--- src/rtl/downsampler_pkg.sv ---
// Shared types and helpers for the TDM frame downsampler.
package downsampler_pkg;

    localparam int RATE_W_DEFAULT = 16;
    localparam int RATE_RESET     = 1;

    typedef logic [RATE_W_DEFAULT-1:0] rate_t;

    // Channel index width; a single-channel build still needs one bit.
    function automatic int chan_idx_w(input int num_channels);
        return (num_channels > 1) ? $clog2(num_channels) : 1;
    endfunction

endpackage

--- src/rtl/axis_skid_buffer.sv ---
// Two-entry AXI-Stream skid buffer carrying {tdata, tlast}; owns the output registers.
module axis_skid_buffer #(
    parameter int DATA_WIDTH = 16
) (
    input  logic                         clk,
    input  logic                         reset,
    input  logic signed [DATA_WIDTH-1:0] s_tdata,
    input  logic                         s_tlast,
    input  logic                         s_tvalid,
    output logic                         s_tready,
    output logic signed [DATA_WIDTH-1:0] m_tdata,
    output logic                         m_tlast,
    output logic                         m_tvalid,
    input  logic                         m_tready
);

    logic signed [DATA_WIDTH-1:0] out_data_p1;
    logic signed [DATA_WIDTH-1:0] skid_data_p1;
    logic                         out_last_p1;
    logic                         skid_last_p1;
    logic                         out_vld_p1;
    logic                         skid_vld_p1;
    logic                         push;
    logic                         pop;

    // Ready is registered-only, so upstream never sees a combinational path from m_tready.
    assign s_tready = !skid_vld_p1;
    assign push     = s_tvalid && s_tready;
    assign pop      = out_vld_p1 && m_tready;

    // Output stage (p1): skid entry refills the output slot before new input does.
    always_ff @(posedge clk or posedge reset) begin
        if (reset) begin
            out_vld_p1   <= 1'b0;
            skid_vld_p1  <= 1'b0;
            out_data_p1  <= '0;
            out_last_p1  <= 1'b0;
            skid_data_p1 <= '0;
            skid_last_p1 <= 1'b0;
        end else if (!out_vld_p1 || pop) begin
            if (skid_vld_p1) begin
                out_data_p1 <= skid_data_p1;
                out_last_p1 <= skid_last_p1;
                out_vld_p1  <= 1'b1;
                skid_vld_p1 <= 1'b0;
            end else if (push) begin
                out_data_p1 <= s_tdata;
                out_last_p1 <= s_tlast;
                out_vld_p1  <= 1'b1;
            end else begin
                out_vld_p1  <= 1'b0;
            end
        end else if (push) begin
            skid_data_p1 <= s_tdata;
            skid_last_p1 <= s_tlast;
            skid_vld_p1  <= 1'b1;
        end
    end

    assign m_tdata  = out_data_p1;
    assign m_tlast  = out_last_p1;
    assign m_tvalid = out_vld_p1;

endmodule

--- src/rtl/downsampler_variable_mc.sv ---
// Frame-aligned runtime-programmable TDM downsampler: keeps one N-channel frame per R.
// Optional DOWNSAMPLER_PHASE_EN adds a programmable kept-frame phase within the window.
module downsampler_variable_mc
    import downsampler_pkg::*;
#(
    parameter int DATA_WIDTH_INP  = 16,
    parameter int DATA_WIDTH_RATE = 16,
    parameter int NUM_CHANNELS    = 2
) (
    input  logic                              clk,
    input  logic                              reset,
    input  logic signed [DATA_WIDTH_INP-1:0]  s_axis_in_tdata,
    input  logic                              s_axis_in_tvalid,
    output logic                              s_axis_in_tready,
    input  logic        [DATA_WIDTH_RATE-1:0] s_axis_rate_tdata,
    input  logic                              s_axis_rate_tvalid,
`ifdef DOWNSAMPLER_PHASE_EN
    input  logic        [DATA_WIDTH_RATE-1:0] s_axis_phase_tdata,
`endif
    output logic signed [DATA_WIDTH_INP-1:0]  m_axis_out_tdata,
    output logic                              m_axis_out_tvalid,
    input  logic                              m_axis_out_tready,
    output logic                              m_axis_out_tlast
);

    localparam int                   CW       = chan_idx_w(NUM_CHANNELS);
    localparam logic [CW-1:0]        LAST_CH  = CW'(NUM_CHANNELS - 1);
    localparam logic [DATA_WIDTH_RATE-1:0] RATE_ONE = DATA_WIDTH_RATE'(RATE_RESET);

    logic [CW-1:0]              chan_idx;
    logic [DATA_WIDTH_RATE-1:0] frame_cnt;
    logic [DATA_WIDTH_RATE-1:0] rate_buf;
    logic [DATA_WIDTH_RATE-1:0] rate_pending;
    logic                       pend;

    logic                       hs;
    logic                       commit;
    logic                       last_ch;
    logic                       keep;
    logic [DATA_WIDTH_RATE-1:0] rate_cur;
    logic [DATA_WIDTH_RATE-1:0] rate_m1;
    logic [DATA_WIDTH_RATE-1:0] frame_eval;
    logic [DATA_WIDTH_RATE-1:0] keep_idx;

    assign hs      = s_axis_in_tvalid && s_axis_in_tready;
    assign commit  = hs && (chan_idx == '0) && pend;
    assign last_ch = (chan_idx == LAST_CH);

    // A committing handshake already runs under the new rate, as frame 0 of the new window.
    assign rate_cur   = commit ? rate_pending : rate_buf;
    assign rate_m1    = (rate_cur == '0) ? '0 : rate_cur - RATE_ONE;
    assign frame_eval = commit ? '0 : frame_cnt;

`ifdef DOWNSAMPLER_PHASE_EN
    logic [DATA_WIDTH_RATE-1:0] phase_buf;
    logic [DATA_WIDTH_RATE-1:0] phase_pending;
    logic [DATA_WIDTH_RATE-1:0] phase_cur;

    assign phase_cur = commit ? phase_pending : phase_buf;
    assign keep_idx  = (phase_cur < rate_m1) ? phase_cur : rate_m1;

    always_ff @(posedge clk or posedge reset) begin
        if (reset) begin
            phase_buf     <= '0;
            phase_pending <= '0;
        end else begin
            if (s_axis_rate_tvalid) begin
                phase_pending <= s_axis_phase_tdata;
            end
            if (commit) begin
                phase_buf <= phase_pending;
            end
        end
    end
`else
    assign keep_idx = rate_m1;
`endif

    assign keep = (frame_eval == keep_idx);

    // Input stage (p0): frame counters and rate commit on accepted samples.
    always_ff @(posedge clk or posedge reset) begin
        if (reset) begin
            chan_idx     <= '0;
            frame_cnt    <= '0;
            rate_buf     <= RATE_ONE;
            rate_pending <= RATE_ONE;
            pend         <= 1'b0;
        end else begin
            if (hs) begin
                if (last_ch) begin
                    chan_idx  <= '0;
                    frame_cnt <= (frame_eval >= rate_m1) ? '0 : frame_eval + RATE_ONE;
                end else begin
                    chan_idx  <= chan_idx + CW'(1);
                    frame_cnt <= frame_eval;
                end
            end
            if (commit) begin
                rate_buf <= rate_pending;
            end
            // A write coinciding with a commit stays pending for the next frame boundary.
            if (s_axis_rate_tvalid) begin
                rate_pending <= s_axis_rate_tdata;
                pend         <= 1'b1;
            end else if (commit) begin
                pend <= 1'b0;
            end
        end
    end

    axis_skid_buffer #(
        .DATA_WIDTH (DATA_WIDTH_INP)
    ) u_skid (
        .clk      (clk),
        .reset    (reset),
        .s_tdata  (s_axis_in_tdata),
        .s_tlast  (last_ch),
        .s_tvalid (hs && keep),
        .s_tready (s_axis_in_tready),
        .m_tdata  (m_axis_out_tdata),
        .m_tlast  (m_axis_out_tlast),
        .m_tvalid (m_axis_out_tvalid),
        .m_tready (m_axis_out_tready)
    );

endmodule

--- config.mk ---
export PLATFORM = ihp-sg13g2
export DESIGN_NAME = downsampler_variable_mc
export DESIGN_NICKNAME = d
export VERILOG_FILES = /design/src/rtl/downsampler_pkg.sv /design/src/rtl/axis_skid_buffer.sv /design/src/rtl/downsampler_variable_mc.sv
export SDC_FILE = /design/constraint.sdc
export NUM_CORES = 1
export LEC_CHECK = 0
export BUFFER_PORTS_ARGS = -buffer_cell sg13g2_buf_2
export CELL_PAD_IN_SITES_DETAIL_PLACEMENT = 1
export CELL_PAD_IN_SITES_GLOBAL_PLACEMENT = 2
export CORE_ASPECT_RATIO = 0.9
export CORE_UTILIZATION = 40
export DETAILED_ROUTE_END_ITERATION = 8
export PLACE_DENSITY = 0.88
export SETUP_SLACK_MARGIN = 0.15
export SKIP_CTS_REPAIR_TIMING = 1
export SLEW_MARGIN = 10
export SYNTH_ARGS = -nofsm -noshare
export SYNTH_HDL_FRONTEND = slang
export SYNTH_SLANG_ARGS = --single-unit
--- constraint.sdc ---
create_clock -name clk -period 2.9 [get_ports clk]
set_input_delay 0.435 -clock clk [delete_from_list [all_inputs] [get_ports clk]]
set_output_delay 0.435 -clock clk [all_outputs]
set_load 0.02 [all_outputs]
## After elaboration in Yosys (flattened, before gate mapping)

Index checks and enable logic that the tools add are counted.

- Logic and storage cells: 49
- Memories kept: 0
- Output and inout port bits: 19
- Bits in latches: 0
- Input bits: 37
- Memory bits (writable): 0
- Memory bits (read-only): 0
- Register bits: 86

- Multiply operators: 0
- Div/mod/pow operators: 0
- Shift operators: 0
- Reduce and logical (&&, ||, !) cells: 15
- Bitwise logic cells: 2
- Add/subtract/negate cells: 3
- Magnitude comparators: 1
- Equality and inequality tests: 1
- Mux-type cells: 16

Operator list:

| kind | number |
|---|---|
| two-way mux 16 bit | 7 |
| adder 16 x 1 -> 16 bit (second input constant) | 1 |
| equality test 16 bit | 1 |
| >= comparator 16 bit | 1 |
| zero test 16 bit | 1 |
| subtractor 16 x 1 -> 16 bit (second input constant) | 1 |
| two-way mux 1 bit | 9 |
| logical AND 1 bit | 6 |
| nonzero test 2 bit | 3 |
| AND reduction 2 bit | 2 |
| zero test 1 bit | 2 |
| inverter 1 bit | 2 |
| adder 1 bit (second input constant) | 1 |
| logical OR 1 bit | 1 |

## Logic depth before layout (Yosys ltp)

Gate-level depths: netlist (run 1).

- Depth in word-level cells: 12
- Depth in mapped cells: 18
- Mapped depth without buffers: 11

## Hierarchy

A second synthesis (run 1) with hierarchy kept.

- Cells, all modules: 551
- Area, all modules: 9606.5 µm²

Modules (own cells, without submodules):

| module | cells each | times used | area an instance (µm²) | seq. area each (µm²) |
|---|---|---|---|---|
| downsampler_variable_mc | 450 | 1 | 6752.4 | 2449.4 |
| axis_skid_buffer | 101 | 1 | 2854.1 | 1763.6 |

## Least setup slack after synthesis (run 1)

OpenSTA, ideal clock, no wires.

- Kind: input port to flip-flop
- Start: in s_axis_in_tvalid
- End: reg u_skid.skid_data_p1[2]
- Required time: 2778 ps
- Arrival time: 2210 ps
- Library setup time: 122 ps
- Path slack: 568 ps
- Stages: 15
- Path buffers: 5
- Path through: nor2b_1 -> buf_2 -> nand2_2 -> buf_2 -> or4_1 -> a221oi_1 -> a21o_1 -> a21oi_1 -> or4_1 -> nor4_2 -> buf_4 -> and2_2 -> buf_8 -> buf_16 -> mux2_1

- Word-level cells in the longest chain between the ends: 10
- Elaborated cells on any way between the ends: 12
- Classes of those cells: 1 x add/sub; 1 x eq/ne; 3 x mux; 7 x reduce/logical

RTL lines:

| item | RTL line | source |
|---|---|---|
| from (decl) | downsampler_variable_mc.sv:13 | `input logic s_axis_in_tvalid,` |
| logical AND 1 bit * | downsampler_variable_mc.sv:45 | `assign hs = s_axis_in_tvalid && s_axis_in_tready;` |
| logical AND 1 bit (2 in series) | downsampler_variable_mc.sv:46 | `assign commit = hs && (chan_idx == '0) && pend;` |
| two-way mux 16 bit | -- |  |
| subtractor 16 x 1 -> 16 bit or zero test 16 bit (tied branches) | downsampler_variable_mc.sv:51 | `assign rate_m1 = (rate_cur == '0) ? '0 : rate_cur - RATE_ONE;` |
| two-way mux 16 bit | downsampler_variable_mc.sv:51 |  |
| equality test 16 bit | downsampler_variable_mc.sv:79 | `assign keep = (frame_eval == keep_idx);` |
| logical AND 1 bit * | downsampler_variable_mc.sv:119 | `.s_tvalid (hs && keep),` |
| logical AND 1 bit * | axis_skid_buffer.sv:28 | `assign push = s_tvalid && s_tready;` |
| AND reduction 2 bit (no source line) * | -- |  |
| to (signal assigned) | axis_skid_buffer.sv:54 | `skid_data_p1 <= s_tdata;` |
| to (decl) | axis_skid_buffer.sv:18 | `logic signed [DATA_WIDTH-1:0] skid_data_p1;` |

Mark *: on every way between the ends. The rest lies on a longest branch, timed or not.
A chain may end at the register's enable or synchronous reset.

## Worst setup path in the final report (run 1)

- Start: reg rate_pending[3]
- End: reg u_skid.out_data_p1[0], in the netlist u_skid.m_tdata[0]

- Word-level cells in the longest chain between the ends: 8
- Elaborated cells on any way between the ends: 9
- Classes of those cells: 1 x add/sub; 1 x eq/ne; 2 x mux; 5 x reduce/logical

RTL lines:

| item | RTL line | source |
|---|---|---|
| from (decl) | downsampler_variable_mc.sv:33 | `logic [DATA_WIDTH_RATE-1:0] rate_pending;` |
| from (signal assigned) | downsampler_variable_mc.sv:104 | `rate_pending <= s_axis_rate_tdata;` |
| two-way mux 16 bit * | -- |  |
| subtractor 16 x 1 -> 16 bit or zero test 16 bit (tied branches) | downsampler_variable_mc.sv:51 |  |
| two-way mux 16 bit * | downsampler_variable_mc.sv:51 |  |
| equality test 16 bit * | downsampler_variable_mc.sv:79 |  |
| logical AND 1 bit * | downsampler_variable_mc.sv:119 |  |
| logical AND 1 bit * | axis_skid_buffer.sv:28 |  |
| nonzero test 2 bit (no source line) * | -- |  |
| AND reduction 2 bit (no source line) * | -- |  |
| to (signal assigned) | axis_skid_buffer.sv:42 | `out_data_p1 <= skid_data_p1;` |
| to (signal assigned) | axis_skid_buffer.sv:47 | `out_data_p1 <= s_tdata;` |
| to (decl) | axis_skid_buffer.sv:17 | `logic signed [DATA_WIDTH-1:0] out_data_p1;` |

Marks and branches as above.

==> results.md, run 1 <==
- Outcome: finished, violations left
- Failing checks: max-fanout violations
- Yosys reg bits: 86
- Via Count: 4,896
- Syn Std Cell Area: 9698 um2
- IO Pins: 56
- Final Skew: 0.003876 ns
- Crit-path slowest cell: or4_1
- N_taps: 0
- P_leak: 777.4 nW
- Post-route ant nets: 0
- Final period util: 88.83%
- Antenna violations before repair: 0
- Power Dens Cells: 408.7 nW/um2
- Fin Hold WS: 0.2718 ns
- Remaining DRCs: 0
- CTS clk-pin slew, worst paths: 0.03 ns
- Routed wire per std cell: 31.84 um
- Core area: 23,510 um2
- Total track usage: 8.451%
- Crit end category: flop
- Cells after Synth: 610
- Vias in the first global route: 5,273
- Post-layout nets: 737
- CP max FO: 8
- R2r setup slk: 0.32 ns
- CTS Buf Count: 17
- CTS sink count: 86
- Multi-input gate area: 4832 um2
- Netlist cell types: 37
- Die area: 36,380 um2
- Antenna cells: 0
- Detail Placement HPWL: 17,490 um
- Reg-to-reg critical path startpoint: rate_pending[3]
- Buffers added on ports: 55
- Htree depth: 4
- Yosys synthesis warning count: 1
- WL final: 22,540 um
- Minimum clock period: 2.576 ns
- Area grow syn2layout: 13.15%
- R2r endpoint: u_skid.m_tdata[0]
- Share of cells above drive strength 1: 12.57%
- Drt via density: 6.915
- Setup-failing EPs final: 0
- Max-fanout violation count: 1
- Clock tree buffer depth: 2
- Pre-antenna DRT Iters: 5
- Hold Violations, Final: 0
- Actual slew at the worst max-slew pin: 0.3867 ns
- Worst Path Arrival: 2.73 ns
- Hold crit path type: primary input to flop
- Worst Reg-to-Reg Cells: 12
- CP required: 3.06 ns
- Setup TNS: 0 ns
- CP endpoint: u_skid.m_tdata[0]
- Global-route wire length before repair: 35,780 um
- Max Cap Viol: 0
- Critical path's largest stage delay: 0.32 ns
- Die Y: 182.7 um
- DR iter-0 viols: 328
- Slew Limit Fails: 0
- Post-synthesis sequential area ratio: 43.45%
- Routability congestion estimate: 0.5450
- CTS tree: done
- Worst skew pair latency: 0.30 ns
- Largest net degree at the start of global routing: 17
- Fill cells: 1,617
- Die Wd: 199.1 um
- CP startpoint kind: flop
- Initial core utilization: 41.25%
- Post-Syn Nets: 647
- Max VDD drop: 4.982 mV
- Crit. Startpoint: rate_pending[3]
- Storage element area: 4213 um2
- RSZ-0062 raised after global routing: false
- Mean Syn Cell Area: 15.90 um2
- Max Clock Freq: 388.2 MHz
- Main synth FF type: dfrbpq_1
- Num rows: 38
- CTS Root Cell: buf_8
- Gr ovfl total: 0
- Setup CP Type: flop to flop
- Critical-path cell list: or4_1 -> nor4_2 -> a22oi_1 -> xnor2_1 -> a221oi_1 -> a21oi_1 -> or4_1 -> nor4_2 -> buf_1 -> buf_2 -> nor2_1 -> a221oi_1
- Slew headroom: 84.58%
## how the worst min path moves through the flow
stage	start	endpoint	cells after the start
6_report	s_axis_rate_tdata[0]	rate_pending[0]	2
3_3_place_gp	u_skid.skid_data_p1[2]	u_skid.skid_data_p1[2]	1
5_1_grt	s_axis_rate_tdata[0]	rate_pending[0]	2
2_1_floorplan	rate_pending[13]	rate_buf[13]	2
4_1_cts	s_axis_rate_tdata[0]	rate_pending[0]	2
3_5_place_dp	u_skid.skid_data_p1[1]	u_skid.skid_data_p1[1]	1
## layout make-up
class                   count  area share [%]
clock buffers              17           6.829
multi-input cells         450           44.03
repair buffers            122           9.110
inverters                  23           1.141
flip-flops and latches     86           38.39
clock inverters            10          0.4960
## cell usage after synthesis, types with 9 or more instances
cell | n | area share, %
inv_1 | 23 | 1.3
nand2_1 | 41 | 3.1
a21oi_1 | 34 | 3.2
nor4_1 | 9 | 1.0
or2_1 | 28 | 2.6
nor3_1 | 18 | 1.7
o21ai_1 | 46 | 4.3
nand4_1 | 21 | 2.4
dfrbpq_1 | 86 | 43
a221oi_1 | 12 | 1.8
and2_1 | 14 | 1.3
mux2_1 | 47 | 8.8
or4_1 | 9 | 1.3
buf_2 | 16 | 1.5
nand2b_1 | 18 | 1.7
buf_1 | 25 | 1.9
nand3_1 | 33 | 3.1
a22oi_1 | 34 | 3.8
nor2_1 | 34 | 2.5
## worst max-delay path: cells and delay by family, from the launching register on
family	cells	cell delay (ns)
AND/OR/NAND/NOR	5	1.07
AO/OA/AOI/OAI	4	0.65
buffers and inverters	2	0.36
flip-flops	1	0.22
XOR/XNOR	1	0.13
## layer usage
metal   wire length [um]  GRT usage, %
Metal3             10250         13.76
Metal2             11580         20.53
Metal5                 0             0
Metal4               708        0.1690
## kinds of logic after synthesis
group	after synthesis	synth area share [%]
mux	47	8.794
buf+inv	74	6.848
compound gates	133	14.00
xor+xnor	11	1.647
flops	86	43.45
simple gates	259	25.26
## flip-flops by register name (all words and copies together) (netlist names)
signal	cells
u_skid.skid_data_p1	16
pend	1
rate_buf	16
chan_idx	1
frame_cnt	16
u_skid.m_tdata	16
rate_pending	16
u_skid.skid_vld_p1	1
u_skid.skid_last_p1	1
u_skid.m_tvalid	1
u_skid.m_tlast	1
## cells in the final DEF (no fill, tap or decap), types with 28 or more instances in the layout
| master | count |
|---|---|
| a22oi_1 | 34 |
| or2_1 | 28 |
| nand2_1 | 41 |
| buf_2 | 59 |
| nand3_1 | 33 |
| inv_1 | 33 |
| nor2_1 | 33 |
| o21ai_1 | 46 |
| a21oi_1 | 34 |
| mux2_1 | 47 |
| buf_1 | 62 |
| dfrbpq_1 | 86 |
## stage by stage
stage          power [mW]  instances  setup WS [ns]  util, %  instance area (um2)
2_1_floorplan       2.926        610         0.5683        -                 9698
3_3_place_gp        3.198        680         0.2492    43.16                10150
3_5_place_dp        3.240        680        0.07289    43.16                10150
4_1_cts             4.490        707         0.2587    46.58                10950
5_1_grt             4.708        708         0.1569    46.67                10970
6_report            4.485        708         0.3240    46.67                10970
## power by group
group / total [mW] / switching (mW) / internal [mW]
registers: 2.06 / 0.184 / 1.87
clock network: 1.23 / 0.397 / 0.836
logic: 1.19 / 0.698 / 0.494
total: 4.48 / 1.28 / 3.20
Note: power is estimated with default switching activity, not from simulation.
==> run 2: changes to the inputs <==
--- a/config.mk
+++ b/config.mk
@@ -11,7 +11,7 @@
 export CORE_ASPECT_RATIO = 0.9
 export CORE_UTILIZATION = 40
 export DETAILED_ROUTE_END_ITERATION = 8
-export PLACE_DENSITY = 0.88
+export PLACE_DENSITY = 0.84
 export SETUP_SLACK_MARGIN = 0.15
 export SKIP_CTS_REPAIR_TIMING = 1
 export SLEW_MARGIN = 10
==> results.md, run 2 (synthesized netlist as in run 1, its figures left out) <==
- Seq pwr share: 46.2%
- Hold crit path type: primary input to flop
- Internal power: 3.218 mW
- Slew headroom: 84.05%
- Htree depth: 4
- Worst Hold Path EP: rate_pending[0]
- WL final: 22,010 um
- Buffers added on ports: 55
- Pwr Total: 4.485 mW
- CTS tree: done
- Net Sw Power: 1.266 mW
- Power Dens Cells: 406.6 nW/um2
- Worst Reg-to-Reg Cells: 14
- Remaining DRCs: 0
- Antenna violations before repair: 0
- CTS clk-pin slew, worst paths: 0.03 ns
- Setup-failing EPs final: 0
- P_leak: 780.1 nW
- Num rows: 38
- Die Wd: 199.1 um
- Reg-to-reg critical path startpoint: pend
- Actual slew at the worst max-slew pin: 0.4000 ns
- CP required: 3.07 ns
- Most common cell after layout, fill and taps aside: dfrbpq_1
- Setup TNS: 0 ns
- Total track usage: 8.258%
- Crit end category: flop
- CTS Buf Count: 17
- Fin Hold WS: 0.2707 ns
- Final period util: 89.82%
- Share of cells above drive strength 1: 12.89%
- DR iter-0 viols: 305
- Largest net degree at the start of global routing: 17
- Worst Path Arrival: 2.77 ns
- Most frequent cells in the layout: dfrbpq_1, buf_1, buf_2, mux2_1, o21ai_1
- Gr ovfl total: 0
- Max-fanout violation count: 1
- Detail Placement HPWL: 16,920 um
- Core area: 23,510 um2
- Post-layout nets: 743
- Max Cap Viol: 0
- Area grow syn2layout: 13.75%
- R2r setup slk: 0.30 ns
- Initial core utilization: 41.25%
- Die Y: 182.7 um
- Routability congestion estimate: 0.5056
- Pre-antenna DRT Iters: 4
- Worst skew pair latency: 0.30 ns
- Setup CP Type: flop to flop
- CTS sink count: 86
- Global-route wire length before repair: 34,610 um
- Die area: 36,380 um2
- Sw Share: 28.24%
- Via Count: 4,876
- Clock tree buffer depth: 2
- CP max FO: 8
- Max VDD drop: 8.817 mV
- Worst min-delay path startpoint: s_axis_rate_tdata[0]
- Drt via density: 6.829
- Routed wire per std cell: 30.83 um
- R2r endpoint: u_skid.m_tdata[15]
- Minimum clock period: 2.605 ns
- IO Pins: 56
- Comb pwr share: 26.5%
- Clk pwr share: 27.3%
- Slew Limit Fails: 0
- N_taps: 0
- CTS Root Cell: buf_8
- Final Skew: 0.004690 ns
- Hold depth: 2
- Antenna cells: 0
- Hold Violations, Final: 0
- RSZ-0062 raised after global routing: true
- Vias in the first global route: 5,235
- Post-route ant nets: 0
- Layout Utilization: 46.92%
- Outcome: finished, violations left
- CP startpoint kind: flop
- Failing checks: max-fanout violations
- Max Clock Freq: 383.9 MHz
[run 2: changes by cell type in the layout (fill, tap and decap cells not counted), sizes merged]
cell  previous run  this run
buf            139       145
[run 2: critical path, stage by stage (launching register included)]
cell	delay, ns
dfrbpq_1	0.23
nor2b_2	0.21
buf_1	0.12
nand2_2	0.06
buf_2	0.14
mux2_1	0.17
xnor2_1	0.16
a221oi_1	0.27
a21oi_1	0.15
or4_1	0.23
nor4_2	0.17
buf_2	0.16
buf_2	0.13
nand4_1	0.17
nand3_1	0.11
[run 2: layout make-up]
type                    instances  area [um2]
inverters                      23       125.2
multi-input cells             450        4824
fillers                      1602       12480
flip-flops and latches         86        4213
clock buffers                  17       749.3
repair buffers                128        1065
clock inverters                10       54.43
[run 2: power groups by stage]
stage                     sequential [mW]  clock, mW  combinational [mW]
final                                2.07       1.23                1.19
after global routing                 2.10       1.30                1.32
after CTS                            2.07       1.25                1.15
after detailed placement             2.09          0                1.14
after global placement               2.08          0                1.12
after floorplan                      1.99          0               0.934
[run 2: through the flow]
stage,worst slack (ns),instance area (um2),instances
floorplan,0.5683,9698,610
global placement,0.08752,10140,677
detailed placement,-0.03591,10140,677
CTS,0.05884,10940,704
global route,0.1300,11030,714
finish,0.2951,11030,714
[run 2: layer usage]
metal | wire length (um) | vias up | GRT usage (%)
Metal2 | 10820 | 2325 | 18.95
Metal5 | 18 | - | 0
Metal4 | 756 | 3 | 0.4103
Metal3 | 10420 | 98 | 14.13
Metal1 | - | 2450 | -
[run 2: how the worst max path moves through the flow]
stage | start | endpoint | slack, ns
floorplan | s_axis_in_tvalid | u_skid.skid_data_p1[2] | 0.57
global placement | s_axis_in_tvalid | u_skid.m_tdata[8] | 0.09
detailed placement | s_axis_in_tvalid | u_skid.m_tdata[4] | -0.04
CTS | chan_idx | u_skid.m_tdata[15] | 0.06
global route | pend | u_skid.m_tdata[15] | 0.13
finish | pend | u_skid.m_tdata[15] | 0.30
==> run 3: changes to the inputs <==
--- a/config.mk
+++ b/config.mk
@@ -9,10 +9,9 @@
 export CELL_PAD_IN_SITES_DETAIL_PLACEMENT = 1
 export CELL_PAD_IN_SITES_GLOBAL_PLACEMENT = 2
 export CORE_ASPECT_RATIO = 0.9
-export CORE_UTILIZATION = 40
+export CORE_UTILIZATION = 43
 export DETAILED_ROUTE_END_ITERATION = 8
-export PLACE_DENSITY = 0.84
-export SETUP_SLACK_MARGIN = 0.15
+export PLACE_DENSITY = 0.9
 export SKIP_CTS_REPAIR_TIMING = 1
 export SLEW_MARGIN = 10
 export SYNTH_ARGS = -nofsm -noshare
==> constraint.sdc (replaced) <==
create_clock -name clk -period 3.2 [get_ports clk]
set_input_delay 0.48 -clock clk [delete_from_list [all_inputs] [get_ports clk]]
set_output_delay 0.48 -clock clk [all_outputs]
set_load 0.02 [all_outputs]
==> results.md, run 3 (synthesized netlist as in run 1, its figures left out) <==
- Clk pwr share: 27.5%
- Seq pwr share: 46.9%
- Remaining DRCs: 0
- Pre-antenna DRT Iters: 4
- Critical-path cell list: nand2b_1 -> nor2_1 -> buf_1 -> buf_1 -> buf_1 -> nor3_1 -> a221oi_1 -> a221oi_1 -> a21o_1 -> a221oi_1 -> nor3_1 -> a22oi_1 -> buf_1 -> o21ai_1
- DR iter-0 viols: 290
- Setup-failing EPs final: 0
- Design area: 10,870 um2
- Most common cell after layout, fill and taps aside: dfrbpq_1
- Non-filler cells, final: 697
- Max Cap Viol: 0
- Clock tree buffer depth: 2
- Max Clock Freq: 350.5 MHz
- Crit-path slowest cell: nand2b_1
- Power Dens Cells: 370.3 nW/um2
- CTS Root Cell: buf_8
- Most frequent cells in the layout: dfrbpq_1, buf_2, buf_1, mux2_1, o21ai_1
- Critical path's largest stage delay: 0.23 ns
- R2r endpoint: frame_cnt[7]
- Actual slew at the worst max-slew pin: 0.3861 ns
- WL final: 21,760 um
- Num rows: 37
- Max VDD drop: 5.203 mV
- Drt via density: 6.928
- CP required: 3.37 ns
- Final period util: 89.16%
- Fill cells: 1,498
- Buffers added on ports: 55
- Final setup margin: 0.3469 ns
- Core area: 22,090 um2
- Placed cells: 670
- Routability congestion estimate: 0.5183
- Worst min-delay path startpoint: frame_cnt[0]
- Share of cells above drive strength 1: 11.91%
- Area grow syn2layout: 12.09%
- CTS clk-pin slew, worst paths: 0.03 ns
- Layout Utilization: 49.22%
- Die area: 34,310 um2
- Sw Share: 28.17%
- CTS tree: done
- Net Sw Power: 1.134 mW
- Antenna violations before repair: 0
- Outcome: finished, violations left
- Detail Placement HPWL: 16,860 um
- Dpl ws: 0.09234 ns
- Crit end category: flop
- Worst Reg-to-Reg Cells: 14
- P_leak: 700.3 nW
- Worst skew pair latency: 0.30 ns
- IO Pins: 56
- CP top delay family: compound AO/OA/AOI/OAI gates
- Hold depth: 2
- Setup TNS: 0 ns
- Max-fanout violation count: 1
- Global-route wire length before repair: 34,640 um
- Worst Path Arrival: 3.02 ns
- Post-route ant nets: 0
- Failing checks: max-fanout violations
- Vias in the first global route: 5,222
- Buffers and inverters on the worst path: 4
- Slew Limit Fails: 0
- Setup CP Type: flop to flop
- Die Y: 177.5 um
- Comb pwr share: 25.6%
- CP max FO: 8
- Die Wd: 193.3 um
- N_taps: 0
- CTS sink count: 86
- Antenna cells: 0
- DP Area: 10,070 um2
- Most frequent CP cell: buf_1
- Worst Hold Path EP: frame_cnt[0]
- R2r setup slk: 0.35 ns
- Initial core utilization: 43.91%
- Minimum clock period: 2.853 ns
- Reg-to-reg critical path startpoint: u_skid.skid_vld_p1
- Slew headroom: 84.60%
- Post-layout nets: 726
- Gr ovfl total: 0
- Largest net degree at the start of global routing: 17
- Final Skew: 0.007696 ns
- Htree depth: 4
- Internal power: 2.890 mW
- RSZ-0062 raised after global routing: false
- CP startpoint kind: flop
- Routed wire per std cell: 31.22 um
- Hold crit path type: flop to flop
- Total track usage: 8.708%
- Hold Violations, Final: 0
- Via Count: 4,829
- CTS Buf Count: 17
==> run 3: cell count changes in the layout (fill, tap and decap cells not counted) <==
| cell | delta |
|---|---|
| buf_8 | -1 |
| buf_1 | -9 |
| buf_4 | -1 |
| nor2_2 | -1 |
| buf_2 | -6 |
| nor2_1 | +1 |
==> run 3: worst max-delay path by stage <==
stage                     cells after the start                from                     end  slack, ns
after global routing                         14  u_skid.skid_vld_p1           frame_cnt[15]       0.15
final                                        14  u_skid.skid_vld_p1            frame_cnt[7]       0.35
after floorplan                              15    s_axis_in_tvalid  u_skid.skid_data_p1[2]       0.82
after detailed placement                     15    s_axis_in_tvalid           frame_cnt[11]       0.09
after CTS                                    14  u_skid.skid_vld_p1            frame_cnt[7]       0.36
after global placement                       15    s_axis_in_tvalid            frame_cnt[5]       0.17
==> run 3: cell type report <==
class	instances	area [um2]	share of cell area [%]
Sequential cell	86	4213	38.76
Clock inverter	10	54.43	0.5007
Timing Repair Buffer	111	907.2	8.346
Multi-Input combinational cell	450	4821	44.35
Inverter	23	125.2	1.152
Clock buffer	17	749.3	6.894
==> run 3: through the flow <==
stage	hold WS, ns	power, mW
after CTS	0.2849	4.033
after global routing	0.2992	4.222
final	0.2839	4.025
after detailed placement	0.2769	2.910
after global placement	0.2704	2.865
after floorplan	0.2893	2.651
==> run 3: layer usage <==
metal | wire length, um | GRT usage (%) | up-vias
Metal5 | 36 | 0 | -
Metal3 | 10100 | 14.63 | 82
Metal4 | 633 | 0 | 2
Metal1 | - | - | 2416
Metal2 | 10990 | 20.77 | 2329
==> run 3: power groups by stage <==
stage | clock network [mW] | registers, mW | logic, mW
after floorplan | 0 | 1.81 | 0.846
after global placement | 0 | 1.89 | 0.977
after detailed placement | 0 | 1.89 | 1.02
after CTS | 1.13 | 1.88 | 1.02
after global routing | 1.18 | 1.91 | 1.14
final | 1.11 | 1.89 | 1.03
==> run 3: worst register-to-register path, stage delays in order, from the launching register on <==
cell and delay [ns]:
dfrbpq_1 0.21, nand2b_1 0.23, nor2_1 0.23, buf_1 0.20, buf_1 0.19, buf_1 0.21, nor3_1 0.10, a221oi_1 0.18
a221oi_1 0.15, a21o_1 0.15, a221oi_1 0.22, nor3_1 0.13, a22oi_1 0.18, buf_1 0.23, o21ai_1 0.11
